===== src/rtl/pc_fetch_ctrl.sv =====
`default_nettype none
// ============================================================================
// Module      : pc_fetch_ctrl
// Description : Program-counter and instruction-fetch controller. It issues
//               one instruction-memory request at a time, holds the returned
//               instruction for decode until it is accepted, and handles
//               branch/jump redirects. A redirect that arrives while a fetch
//               is outstanding is remembered, and the wrong-path data is
//               discarded when its ack arrives.
// Ports       :
//   clk             - clock, all state changes on rising edge
//   rst             - asynchronous active-high reset
//   redirect_valid  - branch/jump taken this cycle
//   redirect_base   - PC of the redirecting instruction
//   redirect_offset - halfword offset (applied shifted left by 1)
//   imem_req        - instruction-memory request (high only in FETCH)
//   imem_addr       - request address (the pc register)
//   imem_ack        - imem_rdata valid this cycle
//   imem_rdata      - fetched instruction
//   instr_valid     - instr_out / instr_pc valid to decode
//   instr_ready     - decode accepts the instruction
//   instr_out       - held instruction
//   instr_pc        - address of instr_out
//   flush_cnt       - saturating count of discarded fetches
// Revision    : 1.0 - initial release
// ============================================================================
module pc_fetch_ctrl #(
    parameter logic [31:0] RESET_PC = 32'h0000_0000
) (
    input  logic        clk,
    input  logic        rst,
    input  logic        redirect_valid,
    input  logic [31:0] redirect_base,
    input  logic [31:0] redirect_offset,
    output logic        imem_req,
    output logic [31:0] imem_addr,
    input  logic        imem_ack,
    input  logic [31:0] imem_rdata,
    output logic        instr_valid,
    input  logic        instr_ready,
    output logic [31:0] instr_out,
    output logic [31:0] instr_pc,
    output logic [7:0]  flush_cnt
);

    localparam logic [1:0] S_IDLE  = 2'd0;
    localparam logic [1:0] S_FETCH = 2'd1;
    localparam logic [1:0] S_HOLD  = 2'd2;

    localparam logic [7:0] c_CNT_MAX = 8'hFF;

    logic [1:0]  r_state;
    logic [1:0]  w_state_nxt;
    logic [31:0] r_pc;
    logic [31:0] r_instr;
    logic [31:0] r_instr_pc;
    logic        r_flush_pending;
    logic [31:0] r_target;
    logic [7:0]  r_flush_cnt;

    logic [31:0] w_target;
    logic        w_in_fetch;
    logic        w_in_hold;
    logic        w_flush_ack;
    logic        w_accept;
    logic        w_hold_redir;
    logic        w_hold_adv;
    logic        w_req;
    logic        w_valid;

    // Offset is in halfwords; the shift drops bit 31 and the sum wraps.
    assign w_target     = redirect_base + (redirect_offset << 1);

    assign w_in_fetch   = (r_state == S_FETCH);
    assign w_in_hold    = (r_state == S_HOLD);

    // Ack on the wrong path: either a redirect is already stored or one
    // arrives in the same cycle as the data.
    assign w_flush_ack  = w_in_fetch && imem_ack && (redirect_valid || r_flush_pending);
    assign w_accept     = w_in_fetch && imem_ack && !redirect_valid && !r_flush_pending;

    // In HOLD a redirect takes priority over decode accepting the instruction.
    assign w_hold_redir = w_in_hold && redirect_valid;
    assign w_hold_adv   = w_in_hold && !redirect_valid && instr_ready;

    // ---------------------------------------------------------------- state
    always_ff @(posedge clk or posedge rst) begin
        if (rst) begin
            r_state <= S_IDLE;
        end else begin
            r_state <= w_state_nxt;
        end
    end

    // ----------------------------------------------------------- next state
    always_comb begin
        w_state_nxt = r_state;
        case (r_state)
            S_IDLE:  w_state_nxt = S_FETCH;
            S_FETCH: if (w_accept) w_state_nxt = S_HOLD;
            S_HOLD:  if (redirect_valid || instr_ready) w_state_nxt = S_FETCH;
            default: w_state_nxt = S_IDLE;
        endcase
    end

    // -------------------------------------------------------------- outputs
    always_comb begin
        w_req   = 1'b0;
        w_valid = 1'b0;
        case (r_state)
            S_FETCH: w_req   = 1'b1;
            S_HOLD:  w_valid = 1'b1;
            default: begin
                w_req   = 1'b0;
                w_valid = 1'b0;
            end
        endcase
    end

    // ------------------------------------------------------------- datapath
    always_ff @(posedge clk or posedge rst) begin
        if (rst) begin
            r_pc            <= RESET_PC;
            r_instr         <= 32'h0;
            r_instr_pc      <= 32'h0;
            r_flush_pending <= 1'b0;
            r_target        <= 32'h0;
            r_flush_cnt     <= 8'h0;
        end else begin
            // pc only moves on a completed fetch or when leaving HOLD, so the
            // request address is stable for the whole outstanding fetch.
            if (w_flush_ack) begin
                r_pc <= redirect_valid ? w_target : r_target;
            end else if (w_hold_redir) begin
                r_pc <= w_target;
            end else if (w_hold_adv) begin
                r_pc <= r_pc + 32'd4;
            end

            if (w_accept) begin
                r_instr    <= imem_rdata;
                r_instr_pc <= r_pc;
            end

            // Pending redirect: the last one before the ack wins.
            if (w_in_fetch) begin
                if (imem_ack) begin
                    r_flush_pending <= 1'b0;
                end else if (redirect_valid) begin
                    r_flush_pending <= 1'b1;
                    r_target        <= w_target;
                end
            end

            if ((w_flush_ack || w_hold_redir) && (r_flush_cnt != c_CNT_MAX)) begin
                r_flush_cnt <= r_flush_cnt + 8'd1;
            end
        end
    end

    assign imem_req    = w_req;
    assign imem_addr   = r_pc;
    assign instr_valid = w_valid;
    assign instr_out   = r_instr;
    assign instr_pc    = r_instr_pc;
    assign flush_cnt   = r_flush_cnt;

endmodule
`default_nettype wire

===== config.mk =====
export PLATFORM = ihp-sg13g2
export DESIGN_NAME = pc_fetch_ctrl
export DESIGN_NICKNAME = d
export VERILOG_FILES = /design/src/rtl/pc_fetch_ctrl.sv
export SDC_FILE = /design/constraint.sdc
export NUM_CORES = 1
export LEC_CHECK = 0
export ABC_AREA = 1
export BUFFER_PORTS_ARGS = -buffer_cell sg13g2_buf_2
export CORE_AREA = 25 25 186 189
export CTS_CLUSTER_SIZE = 7
export DETAILED_ROUTE_END_ITERATION = 8
export DIE_AREA = 0 0 211 214
export HOLD_SLACK_MARGIN = 0.1
export PLACE_DENSITY_LB_ADDON = 0.3
export SYNTH_ARGS = -nofsm -noshare
export SYNTH_HDL_FRONTEND = slang
export SYNTH_SLANG_ARGS = --single-unit

===== constraint.sdc =====
create_clock -name clk -period 4.7 [get_ports clk]
set_input_delay 0.94 -clock clk [delete_from_list [all_inputs] [get_ports clk]]
set_output_delay 0.94 -clock clk [all_outputs]
set_load 0.005 [all_outputs]

# Word level (Yosys, flattened, before mapping)
# Index checks and enable logic that the tools add are counted.
[classes] n_addsub=3 eq_ne=5 n_mux=11 n_bitwise=1 reduce_logical=19
[ops] cell="2-to-1 mux 32 bit" count=4
[ops] cell="adder 32 x 3 -> 32 bit, second input constant" count=1
[ops] cell="adder 32 bit" count=1
[ops] cell="adder 8 x 1 -> 8 bit, second input constant" count=1
[ops] cell="logical AND 1 bit" count=8
[ops] cell="!= test 8 bit, second input constant" count=1
[ops] cell="one-hot mux 2 bit (3 select lines)" count=1
[ops] cell="AND reduction 2 bit" count=3
[ops] cell="2-to-1 mux 1 bit" count=4
[ops] cell="2-to-1 mux 2 bit" count=2
[ops] cell="!= test 2 x 1 -> 1 bit, second input constant" count=2
[ops] cell="logical OR 1 bit" count=3
[ops] cell="nonzero test 3 bit" count=1
[ops] cell="equality test 2 x 1 -> 1 bit, second input constant" count=1
[ops] cell="equality test 2 bit, second input constant" count=1
[ops] cell="logical NOT 1 bit" count=2
[ops] cell="logical NOT 2 bit" count=1
[ops] cell="nonzero test 2 bit" count=1
[ops] cell="inverter 1 bit" count=1
[totals] reg_bits=139 in_bits=101 output_inout_bits=106 wordCells=46

# Longest topological paths before layout
# Gate-level depths: netlist of run 1.
[depth] word_depth=6 ltp_mapped=37 ltp_nobuf=37

# Least setup slack after synthesis of run 1
# Ideal clock, no wire load.
[synth_path] path_kind="input-to-reg" startpoint="in redirect_base[1]" endpoint="reg r_pc[31], in the netlist imem_addr[31]" setup_time_ns=0.118 t_arrival_ns=2.926 required_ns=4.582 path_slack_ns=1.656 stages=35 n_path_buf=0 cell_sequence="nand2_1 -> o21ai_1 -> nand2_1 -> nand2_1 -> nand2_1 -> nand2_1 -> nand2_1 -> nand2_1 -> nand3_1 -> nand2b_1 -> nand3_1 -> nand2b_1 -> nand3_1 -> nand2_1 -> nand2_1 -> nand2_1 -> nand2_1 -> nand2_1 -> nand2b_1 -> nand2_1 -> nand2_1 -> nand2_1 -> nand2_1 -> nand2_1 -> nand2_1 -> nand2_1 -> nand2_1 -> nand2_1 -> nand2_1 -> nand2_1 -> nand2_1 -> nand2_1 -> nand2_1 -> nand3_1 -> nand2_2"
[synth_between] elab_chain_len=3 elab_cells_between_ends=4 classes_between="1 x add/sub; 3 x mux"
[synth_rtl] element="start: declaration" line_no="33" source="input logic [31:0] redirect_base,"
[synth_rtl] element="adder 32 bit (*)" line_no="72" source="assign w_target = redirect_base + (redirect_offset << 1);"
[synth_rtl] element="2-to-1 mux 32 bit, on equally long branches"
[synth_rtl] element="2-to-1 mux 32 bit (*)" line_no="132" source="if (w_flush_ack) begin"
[synth_rtl] element="end signal: assignment" line_no="133" source="r_pc <= redirect_valid ? w_target : r_target;"
[synth_rtl] element="end signal: assignment" line_no="135" source="r_pc <= w_target;"
[synth_rtl] element="end signal: assignment" line_no="137" source="r_pc <= r_pc + 32'd4;"
[synth_rtl] element="end: declaration" line_no="54" source="logic [31:0] r_pc;"
# Mark *: on every way between the ends. The rest lies on a longest branch, timed or not.
# A chain may end at the register's enable or synchronous reset.

# Worst setup path in the final report of run 1
# Same ends and word-level chain as after synthesis.

==> results.yml, run 1 <==
critical_path:
  crit_fanout: 3
  rrSetupSlack_ns: 1.59
  startpoint_type: "input pin"
  rr_worst_depth: 35
  rr_startpoint: "imem_addr[3]"
  end_kind: "flop"
  critPathSlowestCell: "o21ai_1"
  crit_type: "in -> reg"
  cp_common_cell: "nand2_1"
  reg2reg_to: "imem_addr[31]"
  slowest_delay_ns: 0.18
  crit_required_ns: 4.95
  crit_arrival_ns: 3.61
min_path:
  min_to: "instr_pc[9]"
  hold_path_depth: 2
  hp-start: "instr_pc[9]"
  hp-class: "reg -> reg"
clock_tree:
  cts_made_buffers: 49
  ctsHtreeMaxLevel: 5
  ctsHoldBuffers: 0
  cts_tree: "done"
  clkLatencyLatePin_ns: 0.37
  cts_setup_buffers: 0
  clkSlewWorstSetupHoldPaths_ns: 0.02
  cts_sinks: 139
  clk_path_buf_depth: 3
  root_buffer: "buf_8"
  cts_resized: 0
synthesis:
  yosysTopAreaCellShare_pct: 48.4
  synth.most_common_cell: "nand2_1"
  yosysWarnings: 1
  syn_area_per_cell_um2: 14.6
  ys_types: 28
  synthFlopType: "dfrbpq_1"
  synthTopCellsByArea: "dfrbpq_1 (48%), nand2_1 (11%), o21ai_1 (6.3%)"
  syn_inst: 967
  synth_commonest_cells: "nand2_1 (209), dfrbpq_1 (139), o21ai_1 (97)"
  syn_nets: 1068
  syn_area_mm2: 0.0141
  yosysTopAreaCell: "dfrbpq_1"
  ys_ff_latch: 139
  synth.yosys.seq_area_share_pct: 48.4
timing:
  fin_setup_tns_ns: 0
  drv_fanout: 1
  min_period_ns: 3.36
  fmax_mhz: 298
  worst_slew_pin_slew_ns: 0.437
  period_share_pct: 71.5
  relSlewSlack_pct: 82.6
  setup_viol: 0
  fin_skew_ns: 0.00939
  rsz0062_at_grt: "false"
  hold_viol_final: 0
  slew_violations: 0
global_route:
  grt.total_usage_pct: 9.64
  overflow: 0
  grt_max_degree: 17
  grt_pass1_vias: 7390
  antenna_found_initial: 0
  grt_pass1_wl_um: 49900
cells_and_area:
  regArea_mm2: 0.00681
  areaGrowthSynthToFinish_pct: 26.1
  fillCellCount: 1258
  multi_input_area_mm2: 0.00647
  antenna_cells: 0
  final_layout_size_suffix_gt1_share_pct: 22.9
  final_nets: 1358
power_and_ir_drop:
  irDropWorstVdd_uv: 8680
  power_mw: 5.30
  leakage_nw: 650
  p_per_area_mw_per_mm2: 298
route:
  ant_nets: 0
  firstDrtPassIters: 5
  drtIter0Drc: 460
  finalWirelength_um: 33400
  wire_per_inst_um: 26.4
  drc: 0
  vias: 7315
  viasPerCell: 5.78
die:
  tap_cells: 0
  core_mm2: 0.0261
  start_util_pct: 54.0
  rows: 43
  ios: 207
  fp.dieArea_mm2: 0.0452
  die_w_um: 211
  die_h_um: 214
outcome:
  violations: "max-fanout violations"
  status: "finished, violations left"
placement:
  gp_congestion: 0.609
  port_buffers: 205
  dp_hpwl_um: 26000
run:
  cap_violations: 0
power breakdown:
part,switching [mW],internal [mW],total (mW)
clock,0.442,1.01,1.46
sequential,0.213,2.33,2.54
combinational,0.700,0.594,1.29
cell families (layout without fill, tap and decap cells):
group                  count (synthesis)  in the layout  share of synthesized area (%)
AO/OA/AOI/OAI                        188            188                           12.5
XOR/XNOR                              40             40                           4.13
buffers and inverters                130            429                           5.62
flip-flops                           139            139                           48.4
multiplexers                          35             35                           4.51
AND/OR/NAND/NOR                      435            435                           24.8
sequential cells by signal, summed over array words and instances (netlist names):
register,flops
imem_addr,32
r_flush_pending,1
instr_pc,32
r_target,32
r_state,2
flush_cnt,8
instr_out,32
worst max-delay path by stage:
stage | endpoint | from | slack, ns | cells past startpoint
after floorplan | flush_cnt[0] | rst | 1.18 | 1
after global placement | imem_addr[31] | redirect_base[1] | 1.05 | 36
after detailed placement | imem_addr[31] | redirect_base[1] | 1.0 | 36
after CTS | imem_addr[31] | redirect_base[1] | 1.34 | 36
after global routing | imem_addr[31] | redirect_base[1] | 0.97 | 36
final | imem_addr[31] | redirect_base[1] | 1.34 | 36
critical path: cells and delay by family:
kind / cells / cell delay (ns)
AND/OR/NAND/NOR: 34 / 2.43
AO/OA/AOI/OAI: 1 / 0.18
buffers and inverters: 1 / 0.06
layout make-up:
cell class	count	share of cell area, %
repair buffers	279	13.5
clock buffers	49	8.48
inverters	90	2.81
multi-input cells	698	36.5
flip-flops and latches	139	38.4
clock inverters	11	0.337
cell usage in the layout (no fill, tap or decap), types with 24 or more instances in the layout:
cell	count
a21oi_1	70
nand3_1	34
nand2b_1	25
nor2_1	87
dfrbpq_1	139
nand2_1	209
buf_8	33
mux2_1	35
buf_1	74
buf_2	205
o21ai_1	97
inv_1	96
xor2_1	24
metal layers:
metal	routed length, um	up-vias	track usage, %
Metal5	0	-	0
Metal4	997	0	0
Metal3	15000	153	15.5
Metal2	17400	3309	24.1
Metal1	-	3853	-
stage by stage:
step	util, %	cells	instance area, um^2	setup slack, ns	hold slack (ns)
finish	68.1	1266	17700	1.34	0.286
global route	68.1	1266	17700	0.973	0.301
CTS	68.1	1266	17700	1.34	0.288
detailed placement	62.1	1206	16200	0.999	0.280
global placement	62.1	1206	16200	1.05	0.277
floorplan	-	967	14100	1.18	0.269
Power figures use the tool's default switching activity.
==> run 2, diff against run 1 <==
clock period = 3.4 ns   (was 4.7 ns; I/O delays follow)
==> results.yml, run 2 (synthesized netlist as in run 1, its figures left out) <==
global_route:
  grt_pass1_vias: 7203
  grt.total_usage_pct: 9.11
  overflow: 0
  grt_max_degree: 17
  grt_pass1_wl_um: 47200
  antenna_found_initial: 0
route:
  drc: 0
  wl_metal2_um: 15900
  viasPerCell: 5.77
  wl_metal4_um: 1060
  vias: 7339
  firstDrtPassIters: 5
  finalWirelength_um: 31900
  drtIter0Drc: 305
  wire_per_inst_um: 25.1
  ant_nets: 0
  wl_metal3_um: 14900
critical_path:
  crit_required_ns: 3.65
  rrSetupSlack_ns: 0.37
  slowest_delay_ns: 0.25
  crit_type: "reg -> reg"
  critPathSlowestCell: "dfrbpq_1"
  cp_common_cell: "nand2_2"
  end_kind: "flop"
  crit_arrival_ns: 3.28
  startpoint_type: "flop"
  crit_fanout: 6
power_and_ir_drop:
  p_per_area_mw_per_mm2: 409
  irDropWorstVdd_uv: 5090
  leakage_nw: 653
  power_mw: 7.27
die:
  core_mm2: 0.0261
  die_w_um: 211
  fp.dieArea_mm2: 0.0452
  rows: 43
  ios: 207
  die_h_um: 214
  start_util_pct: 54.0
  tap_cells: 0
min_path:
  hp-class: "reg -> reg"
cells_and_area:
  fillCellCount: 1228
  final_layout_size_suffix_gt1_share_pct: 22.8
  final_nets: 1363
  antenna_cells: 0
  layout_commonest_cell: "nand2_1"
  areaGrowthSynthToFinish_pct: 26.3
  final_util_pct: 68.2
  final_cell_mix: "nand2_1 (209), buf_2 (205), dfrbpq_1 (139), o21ai_1 (97), inv_1 (96)"
timing:
  worst_slew_pin_slew_ns: 0.455
  fin_setup_tns_ns: 0
  fin_skew_ns: 0.0110
  drv_fanout: 1
  period_share_pct: 89.1
  slew_violations: 0
  relSlewSlack_pct: 81.8
  min_period_ns: 3.03
  fmax_mhz: 330
  rsz0062_at_grt: "false"
  setup_viol: 0
  hold_viol_final: 0
  whs_ns: 0.288
  fin_ws_ns: 0.370
clock_tree:
  ctsHtreeMaxLevel: 5
  clkLatencyLatePin_ns: 0.37
  clkSlewWorstSetupHoldPaths_ns: 0.02
  clk_path_buf_depth: 3
  cts_tree: "done"
  root_buffer: "buf_8"
  ctsHoldBuffers: 0
  cts_sinks: 139
  cts_made_buffers: 49
  cts_resized: 0
  cts_setup_buffers: 0
outcome:
  violations: "max-fanout violations"
  status: "finished, violations left"
run:
  cap_violations: 0
placement:
  dp_hpwl_um: 25400
  port_buffers: 205
  gp_congestion: 0.608
  dpl_worst_slack_ns: -0.0194
[run 2: cell count changes in the layout (fill, tap and decap cells not counted), sizes merged]
cell  before  now
buf      328  333
[run 2: cell type report]
cell class	count	area, um^2	share of cell area [%]
repair buffers	284	2430	13.7
clock inverters	11	59.9	0.337
clock buffers	49	1500	8.46
flip-flops and latches	139	6810	38.3
inverters	90	499	2.81
multi-input cells	698	6470	36.4
[run 2: where the power goes]
group,switching (mW),internal (mW)
Sequential,0.283,3.22
Combinational,0.958,0.823
Clock,0.584,1.40
[run 2: critical path: cells and delay by family (launching register included)]
family          cells  cell delay (ns)
simple gates       30             2.32
flops               1             0.25
buf+inv             3             0.14
xor+xnor            1             0.10
compound gates      1             0.08
[run 2: final timing paths]
kind / start / end / cells after the start
worst max-delay path: imem_addr[3] / imem_addr[31] / 35
worst min-delay path: instr_pc[19] / instr_pc[19] / 2
worst max register to register: imem_addr[3] / imem_addr[31] / 35
worst min register to register: instr_pc[19] / instr_pc[19] / 2
max in group asynchronous: rst / r_target[20] / 6
min in group asynchronous: rst / flush_cnt[0] / 2
[run 2: stage by stage]
step                      cells  area, um^2
after floorplan             967       14100
after global placement     1210       16200
after detailed placement   1210       16200
after CTS                  1270       17800
after global routing       1271       17800
final                      1271       17800
[run 2: routing by layer]
layer	global-route usage [%]	part of all wire (%)
Metal2	21.9	50
Metal3	15.3	47
Metal4	0	3.3
Metal5	0	0
==> run 3, diff against run 2 <==
PLACE_DENSITY = 0.87   (was unset)
PLACE_DENSITY_LB_ADDON = unset   (was 0.3)
==> results.yml, run 3 (synthesized netlist as in run 1, its figures left out) <==
clock_tree:
  ctsHtreeMaxLevel: 5
  root_buffer: "buf_8"
  cts_sinks: 139
  clkLatencyLatePin_ns: 0.36
  ctsHoldBuffers: 0
  clkSlewWorstSetupHoldPaths_ns: 0.03
  cts_tree: "done"
  clk_path_buf_depth: 3
  cts_made_buffers: 49
min_path:
  min_to: "instr_pc[20]"
  hp-start: "instr_pc[20]"
  hold_path_depth: 2
  hp-class: "reg -> reg"
global_route:
  metal2_usage_pct: 23.6
  grt.total_usage_pct: 9.45
  use_metal3_pct: 14.7
  top_usage_layer: "Metal2"
  grt_max_degree: 17
  grt_use_metal4_pct: 0.570
  antenna_found_initial: 0
  grt_pass1_vias: 7369
  overflow: 0
  grt_pass1_wl_um: 49500
die:
  die_w_um: 211
  ios: 207
  fp.dieArea_mm2: 0.0452
  die_h_um: 214
  core_mm2: 0.0261
  start_util_pct: 54.0
  tap_cells: 0
  rows: 43
power_and_ir_drop:
  comb_power_share_pct: 24.6
  leakage_nw: 652
  p_per_area_mw_per_mm2: 411
  pwr-share-clk_pct: 27.3
  pwr-share-seq_pct: 48.1
  irDropWorstVdd_uv: 11800
  switching_power_mw: 1.86
  switching_share_pct: 25.4
  p_int_mw: 5.45
cells_and_area:
  antenna_cells: 0
  final_nets: 1363
  areaGrowthSynthToFinish_pct: 26.4
  layout_commonest_cell: "nand2_1"
  final_layout_size_suffix_gt1_share_pct: 23.0
  final_cell_mix: "nand2_1 (209), buf_2 (205), dfrbpq_1 (137), o21ai_1 (97), inv_1 (96)"
run:
  cap_violations: 0
timing:
  whs_ns: 0.288
  min_period_ns: 3.12
  fmax_mhz: 320
  period_share_pct: 91.8
  drv_fanout: 1
  rsz0062_at_grt: "true"
  fin_ws_ns: 0.278
  worst_slew_pin_slew_ns: 0.678
  fin_skew_ns: 0.00657
  slew_violations: 0
  relSlewSlack_pct: 73.0
  hold_viol_final: 0
  setup_viol: 0
route:
  vias: 7469
  ant_nets: 0
  firstDrtPassIters: 5
  wire_per_inst_um: 25.7
  wl_metal4_um: 1430
  finalWirelength_um: 32700
  drtIter0Drc: 416
  wl_metal2_um: 16900
  viasPerCell: 5.88
  wl_metal3_um: 14300
  drc: 0
outcome:
  violations: "max-fanout violations"
  status: "finished, violations left"
placement:
  gp_congestion: 0.593
  dpl_worst_slack_ns: -0.00845
  dp_hpwl_um: 25800
  port_buffers: 205
critical_path:
  rrSetupSlack_ns: 0.28
  critPathLaunch: "imem_addr[3]"
  crit_type: "reg -> reg"
  crit_arrival_ns: 3.36
  crit_required_ns: 3.64
  end_kind: "flop"
  slowest_delay_ns: 0.22
  cp_common_cell: "nand2_2"
  crit_fanout: 6
  rr_startpoint: "imem_addr[3]"
  critPathSlowestCell: "dfrbpq_2"
  rr_worst_depth: 35
  reg2reg_to: "imem_addr[31]"
  startpoint_type: "flop"
==> run 3: changes by cell type in the layout (fill, tap and decap cells not counted) <==
cell / before / now
dfrbpq_1: 139 / 137
dfrbpq_2: 0 / 2
==> run 3: power by group through the flow <==
stage	sequential [mW]	clock [mW]	combinational (mW)
finish	3.52	2.00	1.79
floorplan	3.50	0	0.956
CTS	3.51	2.00	1.81
global placement	3.48	0	1.74
global route	3.57	2.08	2.00
detailed placement	3.51	0	1.78
==> run 3: timing repair <==
item	in CTS	in global routing
setup endpoints to repair	0	3
setup buffers	0	1
hold endpoints to repair	0	0
resized for setup	0	2
==> run 3: worst max path at each step <==
stage	end	cells after the start
3_5_place_dp	imem_addr[31]	35
5_1_grt	imem_addr[30]	35
6_report	imem_addr[31]	35
2_1_floorplan	flush_cnt[0]	1
4_1_cts	imem_addr[31]	35
3_3_place_gp	imem_addr[31]	35
==> run 3: metal layers <==
layer   share of wire [%]  vias to the layer above
Metal1                  -                     3862
Metal2                 52                     3401
Metal3                 44                      202
Metal4                4.4                        4
Metal5               0.10                        -
==> run 3: layout make-up <==
type | instances | area [um^2]
Clock buffer | 49 | 1500
Clock inverter | 11 | 59.9
Fill cell | 1224 | 8280
Inverter | 90 | 499
Multi-Input combinational cell | 698 | 6470
Sequential cell | 139 | 6810
Timing Repair Buffer | 284 | 2430
==> run 3: critical path: cells and delay by family, from the launching register on <==
| kind | cells | cell delay [ns] |
|---|---|---|
| buf+inv | 3 | 0.13 |
| simple gates | 30 | 2.43 |
| compound gates | 1 | 0.08 |
| xor+xnor | 1 | 0.11 |
| flops | 1 | 0.22 |
==> run 3: stage by stage <==
stage               TNS (ns)  util [%]  area, um^2  instances  total power, mW
finish                     0      68.2       17800       1271             7.31
floorplan                  0         -       14100        967             4.45
global placement           0      62.2       16200       1210             5.22
detailed placement  -0.00845      62.2       16200       1210             5.29
global route         -0.0118      68.2       17800       1271             7.65
CTS                        0      68.2       17800       1270             7.33
